--- src/rtl/attitude_pd_ctrl_pkg.sv ---
// Shared constants, types and saturation helpers for the attitude PD controller.
// Optional build macro: SPD_SLEW_EN (slew-limited motor outputs).
package attitude_ctrl_pkg;

    localparam logic [10:0] MIN_RUN_SPEED = 11'd200;
    localparam logic [10:0] CAL_SPEED     = 11'd656;

    localparam int ERR_MAX   = 511;
    localparam int ERR_MIN   = -512;
    localparam int DDIFF_MAX = 63;
    localparam int DDIFF_MIN = -64;
    localparam int SPD_MAX   = 2047;

    typedef logic signed [9:0]  err_t;
    typedef logic signed [9:0]  pterm_t;
    typedef logic signed [11:0] dterm_t;
    typedef logic signed [6:0]  ddiff_t;
    typedef logic signed [12:0] mix_t;
    typedef logic [10:0]        spd_t;

    function automatic err_t sat_err(input logic signed [16:0] e);
        if (e > ERR_MAX) return err_t'(ERR_MAX);
        if (e < ERR_MIN) return err_t'(ERR_MIN);
        return err_t'(e);
    endfunction

    function automatic ddiff_t sat_ddiff(input logic signed [10:0] d);
        if (d > DDIFF_MAX) return ddiff_t'(DDIFF_MAX);
        if (d < DDIFF_MIN) return ddiff_t'(DDIFF_MIN);
        return ddiff_t'(d);
    endfunction

    function automatic spd_t clip_spd(input mix_t v);
        if (v < 0) return '0;
        if (v > SPD_MAX) return spd_t'(SPD_MAX);
        return spd_t'(v);
    endfunction

endpackage

--- src/rtl/attitude_pd_ctrl_if.sv ---
// Attitude sample in / motor speed out bundle between the inertial side
// (master) and the PD controller (slave).
interface attitude_pd_ctrl_if;

    logic               vld;
    logic signed [15:0] ptch;
    logic signed [15:0] roll;
    logic signed [15:0] yaw;
    logic signed [15:0] d_ptch;
    logic signed [15:0] d_roll;
    logic signed [15:0] d_yaw;
    logic [8:0]         thrst;
    logic               inertial_cal;
    logic [10:0]        frnt_spd;
    logic [10:0]        bck_spd;
    logic [10:0]        lft_spd;
    logic [10:0]        rght_spd;
    logic               spd_vld;

    modport master (
        output vld, ptch, roll, yaw, d_ptch, d_roll, d_yaw,
        output thrst, inertial_cal,
        input  frnt_spd, bck_spd, lft_spd, rght_spd, spd_vld
    );

    modport slave (
        input  vld, ptch, roll, yaw, d_ptch, d_roll, d_yaw,
        input  thrst, inertial_cal,
        output frnt_spd, bck_spd, lft_spd, rght_spd, spd_vld
    );

endinterface

--- src/rtl/attitude_pd_ctrl_pd_axis.sv ---
// One attitude axis: error saturation, error history queue, fill counter
// and registered P / D terms (two pipeline stages).
module pd_axis
    import attitude_ctrl_pkg::*;
#(
    parameter int DEPTH = 12,
    parameter int COEFF = 6
) (
    input  logic               clk,
    input  logic               rst_n,
    input  logic               i_cal,
    input  logic               i_vld,
    input  logic signed [15:0] i_act,
    input  logic signed [15:0] i_des,
    output pterm_t             o_p,
    output dterm_t             o_d,
    output logic               o_vld
);

    localparam int FW = $clog2(DEPTH + 1);
    localparam logic [FW-1:0] FILL_FULL = FW'(DEPTH);

    logic signed [16:0] w_err;
    err_t               w_err_sat;
    logic signed [12:0] w_err_ext;
    logic signed [10:0] w_ddiff;
    ddiff_t             w_dsat;
    pterm_t             w_p;
    dterm_t             w_d;

    err_t               r_err;
    logic               r_vld1;
    err_t               r_q [DEPTH];
    logic [FW-1:0]      r_fill;
    pterm_t             r_p;
    dterm_t             r_d;
    logic               r_vld2;

    assign w_err     = $signed({i_act[15], i_act}) - $signed({i_des[15], i_des});
    assign w_err_sat = sat_err(w_err);
    assign w_err_ext = $signed({{3{r_err[9]}}, r_err});
    assign w_p       = pterm_t'((w_err_ext * 13'sd5) >>> 3);
    assign w_ddiff   = $signed({r_err[9], r_err})
                     - $signed({r_q[DEPTH-1][9], r_q[DEPTH-1]});
    assign w_dsat    = sat_ddiff(w_ddiff);
    // Derivative is meaningless until the queue holds a full history
    assign w_d       = (r_fill < FILL_FULL) ? '0 :
                       dterm_t'($signed({{5{w_dsat[6]}}, w_dsat})
                                * $signed(12'(COEFF)));

    // Stage 1: capture saturated error of an accepted sample
    always_ff @(posedge clk or negedge rst_n) begin
        if (!rst_n) begin
            r_err  <= '0;
            r_vld1 <= 1'b0;
        end else if (i_cal) begin
            r_vld1 <= 1'b0;
        end else begin
            r_vld1 <= i_vld;
            if (i_vld) r_err <= w_err_sat;
        end
    end

    // Stage 2: P/D terms, history push and fill tracking
    always_ff @(posedge clk or negedge rst_n) begin
        if (!rst_n) begin
            for (int i = 0; i < DEPTH; i++) r_q[i] <= '0;
            r_fill <= '0;
            r_p    <= '0;
            r_d    <= '0;
            r_vld2 <= 1'b0;
        end else if (i_cal) begin
            for (int i = 0; i < DEPTH; i++) r_q[i] <= '0;
            r_fill <= '0;
            r_vld2 <= 1'b0;
        end else begin
            r_vld2 <= r_vld1;
            if (r_vld1) begin
                r_p    <= w_p;
                r_d    <= w_d;
                r_q[0] <= r_err;
                for (int i = 1; i < DEPTH; i++) r_q[i] <= r_q[i-1];
                if (r_fill < FILL_FULL) r_fill <= r_fill + 1'b1;
            end
        end
    end

    assign o_p   = r_p;
    assign o_d   = r_d;
    assign o_vld = r_vld2;

endmodule

--- src/rtl/attitude_pd_ctrl.sv ---
// Three-axis PD attitude controller: mixes P/D corrections with throttle
// into four clipped motor speeds. Optional macro SPD_SLEW_EN limits each
// update to +/- SLEW_MAX.
module attitude_pd_ctrl
    import attitude_ctrl_pkg::*;
#(
    parameter int D_QUEUE_DEPTH = 12,
    parameter int D_COEFF       = 6
`ifdef SPD_SLEW_EN
    ,
    parameter int SLEW_MAX      = 64
`endif
) (
    input logic               clk,
    input logic               rst_n,
    attitude_pd_ctrl_if.slave bus
);

    logic signed [15:0] w_act [3];
    logic signed [15:0] w_des [3];
    pterm_t             w_p [3];
    dterm_t             w_d [3];
    logic [2:0]         w_av;
    mix_t               w_pd [3];
    mix_t               w_base;
    spd_t               w_tgt [4];
    spd_t               w_nxt [4];
    logic               w_stg_vld;

    logic [8:0]         r_thr1;
    logic [8:0]         r_thr2;
    spd_t               r_spd [4];
    logic               r_spd_vld;

    assign w_act[0] = bus.ptch;
    assign w_act[1] = bus.roll;
    assign w_act[2] = bus.yaw;
    assign w_des[0] = bus.d_ptch;
    assign w_des[1] = bus.d_roll;
    assign w_des[2] = bus.d_yaw;

    for (genvar i = 0; i < 3; i++) begin : g_ax
        pd_axis #(
            .DEPTH (D_QUEUE_DEPTH),
            .COEFF (D_COEFF)
        ) u_ax (
            .clk   (clk),
            .rst_n (rst_n),
            .i_cal (bus.inertial_cal),
            .i_vld (bus.vld),
            .i_act (w_act[i]),
            .i_des (w_des[i]),
            .o_p   (w_p[i]),
            .o_d   (w_d[i]),
            .o_vld (w_av[i])
        );
    end

    // All three axes advance in lockstep
    assign w_stg_vld = &w_av;

    // Throttle follows the sample through stages 1 and 2
    always_ff @(posedge clk or negedge rst_n) begin
        if (!rst_n) begin
            r_thr1 <= '0;
            r_thr2 <= '0;
        end else begin
            if (bus.vld && !bus.inertial_cal) r_thr1 <= bus.thrst;
            r_thr2 <= r_thr1;
        end
    end

    // Motor mixer with clipping to the 11-bit speed range
    always_comb begin
        for (int i = 0; i < 3; i++) begin
            w_pd[i] = $signed({{3{w_p[i][9]}}, w_p[i]})
                    + $signed({w_d[i][11], w_d[i]});
        end
        w_base   = $signed({2'b00, MIN_RUN_SPEED})
                 + $signed({4'b0000, r_thr2});
        w_tgt[0] = clip_spd(w_base - w_pd[0] - w_pd[2]);
        w_tgt[1] = clip_spd(w_base + w_pd[0] - w_pd[2]);
        w_tgt[2] = clip_spd(w_base - w_pd[1] + w_pd[2]);
        w_tgt[3] = clip_spd(w_base + w_pd[1] + w_pd[2]);
    end

`ifdef SPD_SLEW_EN
    logic r_first;

    function automatic spd_t slew_lim(input spd_t prev, input spd_t tgt);
        logic [11:0] hi;
        hi = {1'b0, prev} + 12'(SLEW_MAX);
        if ({1'b0, tgt} > hi) return spd_t'(hi);
        if ({1'b0, tgt} + 12'(SLEW_MAX) < {1'b0, prev})
            return prev - spd_t'(SLEW_MAX);
        return tgt;
    endfunction

    // Rate-limit against the last output, except on the first update
    always_comb begin
        for (int i = 0; i < 4; i++) begin
            w_nxt[i] = r_first ? w_tgt[i] : slew_lim(r_spd[i], w_tgt[i]);
        end
    end

    // First-update flag re-arms on reset and calibration
    always_ff @(posedge clk or negedge rst_n) begin
        if (!rst_n)                r_first <= 1'b1;
        else if (bus.inertial_cal) r_first <= 1'b1;
        else if (w_stg_vld)        r_first <= 1'b0;
    end
`else
    // Clipped targets go straight to the output registers
    always_comb begin
        for (int i = 0; i < 4; i++) w_nxt[i] = w_tgt[i];
    end
`endif

    // Stage 3: output registers with calibration override
    always_ff @(posedge clk or negedge rst_n) begin
        if (!rst_n) begin
            for (int i = 0; i < 4; i++) r_spd[i] <= '0;
            r_spd_vld <= 1'b0;
        end else if (bus.inertial_cal) begin
            for (int i = 0; i < 4; i++) r_spd[i] <= CAL_SPEED;
            r_spd_vld <= 1'b0;
        end else begin
            r_spd_vld <= w_stg_vld;
            if (w_stg_vld) begin
                for (int i = 0; i < 4; i++) r_spd[i] <= w_nxt[i];
            end
        end
    end

    assign bus.frnt_spd = r_spd[0];
    assign bus.bck_spd  = r_spd[1];
    assign bus.lft_spd  = r_spd[2];
    assign bus.rght_spd = r_spd[3];
    assign bus.spd_vld  = r_spd_vld;

endmodule
--- src/flat_wrapper.sv ---
// flat-port wrapper written by rule: the top's interface ports become plain ports
module attitude_pd_ctrl_flat import attitude_ctrl_pkg::*;
#(
    parameter int D_QUEUE_DEPTH = 12,
    parameter int D_COEFF       = 6

)
  (clk, rst_n, bus_vld, bus_ptch, bus_roll, bus_yaw, bus_d_ptch, bus_d_roll, bus_d_yaw, bus_thrst, bus_inertial_cal, bus_frnt_spd, bus_bck_spd, bus_lft_spd, bus_rght_spd, bus_spd_vld);
  attitude_pd_ctrl_if bus_i ();
  input logic clk;
  input logic rst_n;
  input wire logic [$bits(bus_i.vld)-1:0] bus_vld;
  input wire logic [$bits(bus_i.ptch)-1:0] bus_ptch;
  input wire logic [$bits(bus_i.roll)-1:0] bus_roll;
  input wire logic [$bits(bus_i.yaw)-1:0] bus_yaw;
  input wire logic [$bits(bus_i.d_ptch)-1:0] bus_d_ptch;
  input wire logic [$bits(bus_i.d_roll)-1:0] bus_d_roll;
  input wire logic [$bits(bus_i.d_yaw)-1:0] bus_d_yaw;
  input wire logic [$bits(bus_i.thrst)-1:0] bus_thrst;
  input wire logic [$bits(bus_i.inertial_cal)-1:0] bus_inertial_cal;
  output wire logic [$bits(bus_i.frnt_spd)-1:0] bus_frnt_spd;
  output wire logic [$bits(bus_i.bck_spd)-1:0] bus_bck_spd;
  output wire logic [$bits(bus_i.lft_spd)-1:0] bus_lft_spd;
  output wire logic [$bits(bus_i.rght_spd)-1:0] bus_rght_spd;
  output wire logic [$bits(bus_i.spd_vld)-1:0] bus_spd_vld;
  assign bus_i.vld = bus_vld;
  assign bus_i.ptch = bus_ptch;
  assign bus_i.roll = bus_roll;
  assign bus_i.yaw = bus_yaw;
  assign bus_i.d_ptch = bus_d_ptch;
  assign bus_i.d_roll = bus_d_roll;
  assign bus_i.d_yaw = bus_d_yaw;
  assign bus_i.thrst = bus_thrst;
  assign bus_i.inertial_cal = bus_inertial_cal;
  assign bus_frnt_spd = bus_i.frnt_spd;
  assign bus_bck_spd = bus_i.bck_spd;
  assign bus_lft_spd = bus_i.lft_spd;
  assign bus_rght_spd = bus_i.rght_spd;
  assign bus_spd_vld = bus_i.spd_vld;
  attitude_pd_ctrl #(.D_QUEUE_DEPTH(D_QUEUE_DEPTH), .D_COEFF(D_COEFF)) u_core (.clk(clk), .rst_n(rst_n), .bus(bus_i));
endmodule
--- config.mk ---
export PLATFORM = asap7
export DESIGN_NAME = attitude_pd_ctrl_flat
export DESIGN_NICKNAME = d
export VERILOG_FILES = /design/src/rtl/attitude_pd_ctrl_pkg.sv /design/src/rtl/attitude_pd_ctrl_if.sv /design/src/rtl/attitude_pd_ctrl_pd_axis.sv /design/src/rtl/attitude_pd_ctrl.sv /design/src/flat_wrapper.sv
export SDC_FILE = /design/constraint.sdc
export NUM_CORES = 1
export LEC_CHECK = 0
export BUFFER_PORTS_ARGS = -buffer_cell BUFx2_ASAP7_75t_R
export CAP_MARGIN = 20
export CELL_PAD_IN_SITES_DETAIL_PLACEMENT = 1
export CELL_PAD_IN_SITES_GLOBAL_PLACEMENT = 2
export CORE_ASPECT_RATIO = 1.75
export CORE_MARGIN = 1
export CORE_UTILIZATION = 43
export CORNER = TC
export DETAILED_ROUTE_END_ITERATION = 16
export PLACE_DENSITY_LB_ADDON = 0.1
export SYNTH_ARGS = -nofsm -noshare
export SYNTH_HDL_FRONTEND = slang
export SYNTH_SLANG_ARGS = --single-unit
--- constraint.sdc ---
# times in ps, capacitances in fF
create_clock -name clk -period 1140 [get_ports clk]
set_clock_uncertainty 20 [all_clocks]
set_input_delay 228 -clock clk [delete_from_list [all_inputs] [get_ports clk]]
set_output_delay 228 -clock clk [all_outputs]
set_load 5 [all_outputs]
==> flow_results.org, run 1 <==
** Min path
- In this run the worst hold path is classified as reg2reg.

** Power
- LEAKAGE :: 335 nW
- Ratio of total power to cell area :: 4260 nW/µm²
- Peak supply drop :: 2500 µV
- Total power after layout :: 2.27 mW

** Routing
- Using the TritonRoute via totals, the vias-per-cell ratio works out to 6.96.
- WL M4 :: 445 µm
- The first detailed-routing pass took 4 iterations.
- Total Routed Length :: 9660 µm
- Dividing the detail-routed wire length by the instance count gives 2.21 µm.
- In this run the remaining antenna-violating nets after routing total 0.
- In this run, the number of DRC markers left after iteration 0 of detailed routing was 934.
- In the final routing, the length of wire on M2 measures 3640 µm.
- Drc violations :: 0
- The routed layout has 30.4k vias.
- Summed over all nets, wire length on M3 after detailed routing comes to 5370 µm.

** Synthesis
- In this run, distinct cell masters in the synthesized netlist total 44.
- Summing every instance area after synthesis gives 482 µm².
- Yosys synthesis warning count :: 1
- Flip-flop cell with the highest count after synthesis :: DFFASRHQNx1_ASAP7_75t_R
- Each instance of the synthesized netlist takes up on average 0.142 µm².
- Portion of the post-synthesis area used by sequential elements :: 41.2%
- Synth Register Bits :: 524
- Synthesis handed over a netlist of 3394 instances.
- Async set or reset register ratio after synthesis :: 100%

** Clock network
- Clock root cell :: BUFx16f_ASAP7_75t_R
- In this run the number of H-tree levels came out at 1.
- No sink is reached through more buffers than the 3 on the longest clock path.
- PostCTS Resize Cnt :: 0
- Clock transition at path regs :: 18 ps
- TritonCTS built the clock tree.
- Num CTS Buffers :: 28
- Clock latency reported for the late side of the worst-skew pair :: 91 ps
- For this design, the sink count on the clock tree is 524.
- Cts-stage hold buffer count :: 0
- Buffers added to address setup during post-CTS repair amount to 0.

** Die
- The initial utilization of the core area, before any placement, comes to 43.3%.
- In this run the vertical extent of the chip is 46.3 µm.
- The floorplan step defined a die boundary enclosing 1260 µm².
- The total area inside the core boundary comes to 1110 µm².
- Pin placement for this block handled 154 I/O pins.
- After floorplanning, the core was divided into 163 placement rows.
- The die is 27.3 µm wide.

** GRT
- Summed over all layers, the global routing overflow is 0.
- Via count of the first global-routing pass :: 29.3k
- Entering global routing, the biggest net connects 180 pins.
- The first global-routing pass estimated 15300 µm of wire.
- For this run, the total global-route usage over all layers was measured as 9.15%.

** Layout
- 0 antenna diodes ended up in the layout.
- Layout Utilization :: 48.0%
- Leaving out fill and tap cells, the most frequent cell in the layout is INVx1_ASAP7_75t_R.
- Final net count :: 4140
- Fraction of layout instances using a drive strength above 1 :: 31.1%
- Area Growth Syn to Fin :: 10.7%
- In the layout the commonest cells are INVx1_ASAP7_75t_R, DFFASRHQNx1_ASAP7_75t_R, TIEHIx1_ASAP7_75t_R.
- The finished layout holds 4365 standard cells, fillers aside.
- Cell area after layout :: 533 µm²

** STA
- The smallest clock period supported by the final layout is computed as 921 ps.
- Crit path setup slack, layout :: 219 ps
- At the pin with the least slew margin, the transition time is 404 ps.
- The worst path uses 80.8% of the clock period.
- The number of pins with negative max-slew slack in the final report is 157.
- Final count of hold timing violations :: 0
- Post-route worst hold slack :: 23.8 ps
- Remaining max-slew budget at the tightest pin :: -26.2%
- Unrepaired setup endpoints after global routing :: no
- In the final timing run, aggregate negative setup slack is 0 ps.
- Setup violations remaining at the end of the flow were counted as 0.
- Derived from the worst setup path, the maximum achievable clock frequency is 1090 MHz.

** Worst setup path
- At the worst endpoint, the required time is 1185 ps.
- Category of the critical setup timing path :: reg2reg
- Along the worst path, the maximum fanout reaches 11.
- Critical path data arrival time :: 966 ps
- The worst setup path is launched from a flop.
- Crit. End Element :: flop

** Placement
- Input and output buffers added on the ports amount to 153.
- Cell count after placement :: 4309
- In this run the cell area measured after placement is 517 µm².
- At the placement stage, the worst setup path has a slack of 195 ps.
- The congestion estimate from routability-driven global placement came to 0.578.
- Summed over all nets, the half-perimeter wirelength after detailed placement is 7000 µm.

** Status
- The final reports fail on max-slew violations.
- Result of the run :: complete, but fails checks

** Flow run
- The tool flagged a number of max-cap violations equal to 0.
==> layout make-up <==
| type | count | area (µm²) |
|---|---|---|
| multi-input combinational | 2031 | 241 |
| tie | 524 | 22.9 |
| timing repair buffer | 176 | 15.3 |
| fill | 7202 | 579 |
| clock buffer | 35 | 13.2 |
| inverter | 650 | 28.5 |
| sequential | 524 | 199 |
| tap | 408 | 11.9 |
| clock inverter | 17 | 2.11 |
==> state kept, by name, summed over array words and instances (netlist names) <==
register / flops
u_core.bus.bck_spd: 11
u_core.g_ax.u_ax.r_q: 360
u_core.g_ax.u_ax.r_err: 30
u_core.bus.rght_spd: 11
u_core.bus.lft_spd: 11
u_core.bus.frnt_spd: 11
u_core.g_ax.u_ax.o_vld: 1
u_core.g_ax.u_ax.o_d: 27
u_core.bus.spd_vld: 1
u_core.g_ax.u_ax.r_fill: 12
u_core.r_thr2: 9
u_core.g_ax.u_ax.r_vld1: 1
u_core.r_thr1: 9
u_core.g_ax.u_ax.o_p: 30
==> layer usage <==
layer,track usage [%],share of wire (%),vias to the layer above
M7,0,0,-
M4,1.27,4.6,103
M6,0,0,0
M3,21.0,56,806
M5,1.58,2.1,0
M2,20.3,38,18000
M1,-,-,11400
==> report_power, final <==
part	switching, mW	leakage [nW]	internal, mW
Sequential	0.0701	81.9	0.452
Combinational	0.642	230	0.633
Clock	0.203	23.5	0.269
Total	0.916	335	1.35
==> critical path: stages, from the launching register on <==
cell and delay [ps]:
DFFASRHQNx1_ASAP7_75t_R 71, OR2x2_ASAP7_75t_R 33, INVx1_ASAP7_75t_R 13, FAx1_ASAP7_75t_R 156, FAx1_ASAP7_75t_R 147, FAx1_ASAP7_75t_R 40
INVx1_ASAP7_75t_R 20, FAx1_ASAP7_75t_R 24, INVx1_ASAP7_75t_R 20, FAx1_ASAP7_75t_R 31, FAx1_ASAP7_75t_R 28, INVx1_ASAP7_75t_R 28
FAx1_ASAP7_75t_R 31, MAJx2_ASAP7_75t_R 38, INVx1_ASAP7_75t_R 11, MAJx2_ASAP7_75t_R 27, MAJx2_ASAP7_75t_R 26, MAJx2_ASAP7_75t_R 27
XNOR2x2_ASAP7_75t_R 57, AO21x1_ASAP7_75t_R 32, AOI22x1_ASAP7_75t_R 15
==> synthesized netlist by cell type, types with 5 or more instances <==
cell | number | area share (%)
AO32x1_ASAP7_75t_R | 27 | 0.65
AO22x1_ASAP7_75t_R | 32 | 0.87
AO21x1_ASAP7_75t_R | 89 | 1.6
AOI21x1_ASAP7_75t_R | 30 | 0.73
OAI21x1_ASAP7_75t_R | 28 | 0.68
NOR2x1_ASAP7_75t_R | 54 | 0.98
AO221x1_ASAP7_75t_R | 31 | 0.94
MAJx2_ASAP7_75t_R | 129 | 3.5
AO31x2_ASAP7_75t_R | 6 | 0.29
AOI221x1_ASAP7_75t_R | 7 | 0.30
OR3x1_ASAP7_75t_R | 53 | 0.96
OR2x2_ASAP7_75t_R | 34 | 0.62
OA22x2_ASAP7_75t_R | 6 | 0.18
AOI22x1_ASAP7_75t_R | 21 | 0.64
FAx1_ASAP7_75t_R | 96 | 4.1
INVx1_ASAP7_75t_R | 648 | 5.9
AND3x1_ASAP7_75t_R | 41 | 0.74
BUFx3_ASAP7_75t_R | 7 | 0.13
OR4x1_ASAP7_75t_R | 10 | 0.21
BUFx2_ASAP7_75t_R | 179 | 2.7
OAI22x1_ASAP7_75t_R | 29 | 0.88
OA211x2_ASAP7_75t_R | 390 | 9.4
AND4x1_ASAP7_75t_R | 12 | 0.25
XNOR2x2_ASAP7_75t_R | 195 | 6.5
OA31x2_ASAP7_75t_R | 10 | 0.45
DFFASRHQNx1_ASAP7_75t_R | 524 | 41
OA21x2_ASAP7_75t_R | 62 | 1.3
NAND3x1_ASAP7_75t_R | 5 | 0.17
NOR3x1_ASAP7_75t_R | 5 | 0.17
AND2x2_ASAP7_75t_R | 82 | 1.5
XOR2x2_ASAP7_75t_R | 73 | 2.4
NAND2x1_ASAP7_75t_R | 454 | 8.2
==> kinds of logic (layout without fill, tap and decap cells) <==
| kind of cell | after synthesis | after routing | synth area share [%] |
|---|---|---|---|
| xor+xnor | 268 | 268 | 8.92 |
| simple gates | 755 | 755 | 13.9 |
| fa+ha+maj | 225 | 225 | 7.58 |
| buf+inv | 838 | 878 | 8.80 |
| flops | 524 | 524 | 41.2 |
| compound gates | 783 | 783 | 19.5 |
| other cells | 1 | 524 | 0.00908 |
==> final timing paths <==
| path | slack, ps | endpoint | start | cells past startpoint |
|---|---|---|---|---|
| worst max-delay path | 219 | u_core.bus.rght_spd[4]$_DFFE_PN0P_ | u_core.g_ax[2].u_ax.o_p[1]$_DFFE_PN0P_ | 20 |
| worst min-delay path | 24 | u_core.r_thr2[4]$_DFF_PN0_ | u_core.r_thr1[4]$_DFFE_PN0P_ | 1 |
| worst max register to register | 219 | u_core.bus.rght_spd[4]$_DFFE_PN0P_ | u_core.g_ax[2].u_ax.o_p[1]$_DFFE_PN0P_ | 20 |
| worst min register to register | 24 | u_core.r_thr2[4]$_DFF_PN0_ | u_core.r_thr1[4]$_DFFE_PN0P_ | 1 |
| max in group asynchronous | 707 | u_core.g_ax[2].u_ax.r_q[8]$_DFFE_PN0P_ | rst_n | 2 |
| min in group asynchronous | 119 | u_core.g_ax[1].u_ax.r_q[52]$_DFFE_PN0P_ | rst_n | 1 |
No activity file was read; power rests on OpenSTA's default activity.
==> inputs of run 2 (changes only) <==
clock period = 850 ps   (was 1140 ps; I/O delays follow)
==> flow_results.org, run 2 (synthesis gave the netlist of run 1 again) <==
** Status
- The flow ran to the end, but the final reports show violations.
- Violations in the final reports :: max-slew violations

** Clock network
- Post-CTS timing repair inserted 0 buffers for setup.
- Clock root cell :: BUFx16f_ASAP7_75t_R
- Clock latency on the worst-skew pair, taken at its later pin, is 92 ps.
- Cts-stage hold buffer count :: 0
- No sink is reached through more buffers than the 3 on the longest clock path.
- TritonCTS clock tree :: done
- Buffers inserted during clock tree synthesis total 27.
- PostCTS Resize Cnt :: 0
- In this run the number of H-tree levels came out at 1.
- Clock transition at path regs :: 17 ps
- CTS sink cnt :: 524

** STA
- Remaining max-slew budget at the tightest pin :: -13.9%
- Max-slew violation count :: 85
- Setup repair after global routing left no endpoint under its margin.
- Subtracting the final worst setup slack from the clock period gives 821 ps.
- At the pin with the least slew margin, the transition time is 364 ps.
- Post-route worst hold slack :: 26.1 ps
- Setup violations remaining at the end of the flow were counted as 0.
- Final cycle utilization of the critical path :: 96.5%
- Final count of hold timing violations :: 0
- Based on the critical path, the design can be clocked at up to 1220 MHz.
- Across all setup checks in the final design, the least slack found is 29.4 ps.

** Min path
- Worst Hold Launch :: u_core.r_thr1[1]$_DFFE_PN0P_
- Worst min-delay path category :: reg2reg

** Die
- Site row count :: 163
- The die is 46.3 µm tall.
- Die area :: 1260 µm²
- IO Pins :: 154
- Once the floorplan was initialized, standard cells occupied 43.3% of the core.
- Horizontal die dimension :: 27.3 µm
- Area inside the core boundary :: 1110 µm²

** Layout
- Final net count :: 4158
- The register with the most flip-flops in the layout has 360 of them.
- After filler insertion, the fill cell instance count of the layout stands at 7219.
- The multi-input combinational cells in the finished layout cover a total of 241 µm².
- 0 antenna diodes ended up in the layout.
- Leaving out fill and tap cells, the most frequent cell in the layout is INVx1_ASAP7_75t_R.
- Cells fill 47.9% of the core in the end.
- Area Growth Syn to Fin :: 10.5%
- In the layout the commonest cells are INVx1_ASAP7_75t_R, DFFASRHQNx1_ASAP7_75t_R, TIEHIx1_ASAP7_75t_R.
- Cell area after layout :: 533 µm²
- The post-route netlist has 31.3% of its cells at a drive strength greater than 1.
- Summing all flip-flop and latch instances after layout gives 199 µm².
- Top reg by flops :: u_core.g_ax.u_ax.r_q

** GRT
- Summed over all layers, the global routing overflow is 0.
- Wire length of the first global-routing pass :: 15400 µm
- Largest net degree at the start of global routing :: 152
- Combined global-route utilization of all metal layers :: 9.23%
- The number of global-route vias before repair came to 29.4k.

** Worst setup path
- Critical path data arrival time :: 860 ps
- Highest net fanout along the worst path :: 11
- Setup crit start :: u_core.g_ax[0].u_ax.o_p[1]$_DFFE_PN0P_
- The worst setup path is captured at a flop.
- Worst flop-to-flop path startpoint :: u_core.g_ax[0].u_ax.o_p[1]$_DFFE_PN0P_
- The worst setup path is launched from a flop.
- Category of the critical setup timing path :: reg2reg
- At the worst endpoint, the required time is 889 ps.
- The endpoint identified for the worst register-to-register timing path is u_core.bus.frnt_spd[5]$_DFFE_PN0P_.
- The worst register-to-register path has a depth of 19.
- Worst Setup EP :: u_core.bus.frnt_spd[5]$_DFFE_PN0P_
- The worst register-to-register path has a setup slack of 29 ps.

** Routing
- The detailed router finished its first iteration with 956 violations.
- The first TritonRoute pass finished after 4 iterations.
- Number of routed nets with antenna violations :: 0
- Summed over all nets, wire length on M3 after detailed routing comes to 5400 µm.
- Via count :: 30.2k
- After detailed routing, the average wire length per cell comes to 2.22 µm.
- M2 WL :: 3670 µm
- Summed over all nets, wire length on M4 after detailed routing comes to 454 µm.
- Drc violations :: 0
- Vias per Instance :: 6.89
- For this block, the routed nets add up to 9730 µm of wire.

** Placement
- Standard cell area after detailed placement :: 518 µm²
- OpenSTA, run right after detailed placement, puts the worst setup slack at -21.3 ps.
- Buffers placed on the I/O ports in this run total 153.
- Gpl congestion :: 0.567
- Summed over all nets, the half-perimeter wirelength after detailed placement is 7100 µm.

** Power
- Peak supply drop :: 3430 µV
- In this run the power density over the cells is 5690 nW/µm².
- In this run the static leakage power is 333 nW.
- Total power after layout :: 3.03 mW

** Flow run
- # Max-Cap Violations :: 0
-- run 2: cell count changes in the layout (fill, tap and decap cells not counted), sizes merged --
cell     before  now
CKINVDC       2    1
BUF         211  234
INV         665  656
-- run 2: where the power goes --
part | switching [mW] | internal, mW
clock | 0.256 | 0.358
combinational | 0.866 | 0.852
sequential | 0.0900 | 0.606
total | 1.21 | 1.82
-- run 2: critical path, stage by stage (launching register included) --
cell                     delay, ps
DFFASRHQNx1_ASAP7_75t_R         72
NOR2x1_ASAP7_75t_R              21
FAx1_ASAP7_75t_R                27
INVx1_ASAP7_75t_R               21
FAx1_ASAP7_75t_R                28
MAJx2_ASAP7_75t_R               36
MAJx2_ASAP7_75t_R               31
MAJx2_ASAP7_75t_R               29
MAJx2_ASAP7_75t_R               31
MAJx2_ASAP7_75t_R               29
MAJx2_ASAP7_75t_R               31
FAx1_ASAP7_75t_R               133
FAx1_ASAP7_75t_R                99
INVx1_ASAP7_75t_R               32
NOR2x1_ASAP7_75t_R              20
NAND2x1_ASAP7_75t_R             14
OA21x2_ASAP7_75t_R              25
XNOR2x2_ASAP7_75t_R             47
AND2x2_ASAP7_75t_R              30
OAI22x1_ASAP7_75t_R             13
-- run 2: how the worst min path moves through the flow --
stage	end	slack [ps]	cells after the start
3_3_place_gp	u_core.r_thr2[4]$_DFF_PN0_	30	1
5_1_grt	u_core.r_thr2[1]$_DFF_PN0_	25	1
4_1_cts	u_core.r_thr2[1]$_DFF_PN0_	24	1
2_1_floorplan	u_core.r_thr2[1]$_DFF_PN0_	29	1
3_5_place_dp	u_core.r_thr2[1]$_DFF_PN0_	30	1
6_report	u_core.r_thr2[1]$_DFF_PN0_	26	1
-- run 2: per-stage QoR --
step	cells	setup TNS (ps)
2_1_floorplan	3917	-190
3_3_place_gp	4332	-108
3_5_place_dp	4332	-129
4_1_cts	4378	0
5_1_grt	4378	0
6_report	4378	0
-- run 2: cell type report --
| type | instances | area share [%] |
|---|---|---|
| Multi-Input combinational cell | 2031 | 45.2 |
| Inverter | 650 | 5.35 |
| Sequential cell | 524 | 37.3 |
| Clock inverter | 7 | 0.153 |
| Timing Repair Buffer | 195 | 2.90 |
| Tap cell | 408 | 2.23 |
| Clock buffer | 39 | 2.54 |
| Tie cell | 524 | 4.30 |
-- run 2: layer usage --
metal  up-vias  part of all wire, %  GRT usage [%]
M7           -                    0              0
M6           0                    0              0
M5           0                  2.1           1.57
M4         105                  4.7           1.19
M3         785                   56           21.3
M2       17800                   38           20.5
M1       11500                    -              -
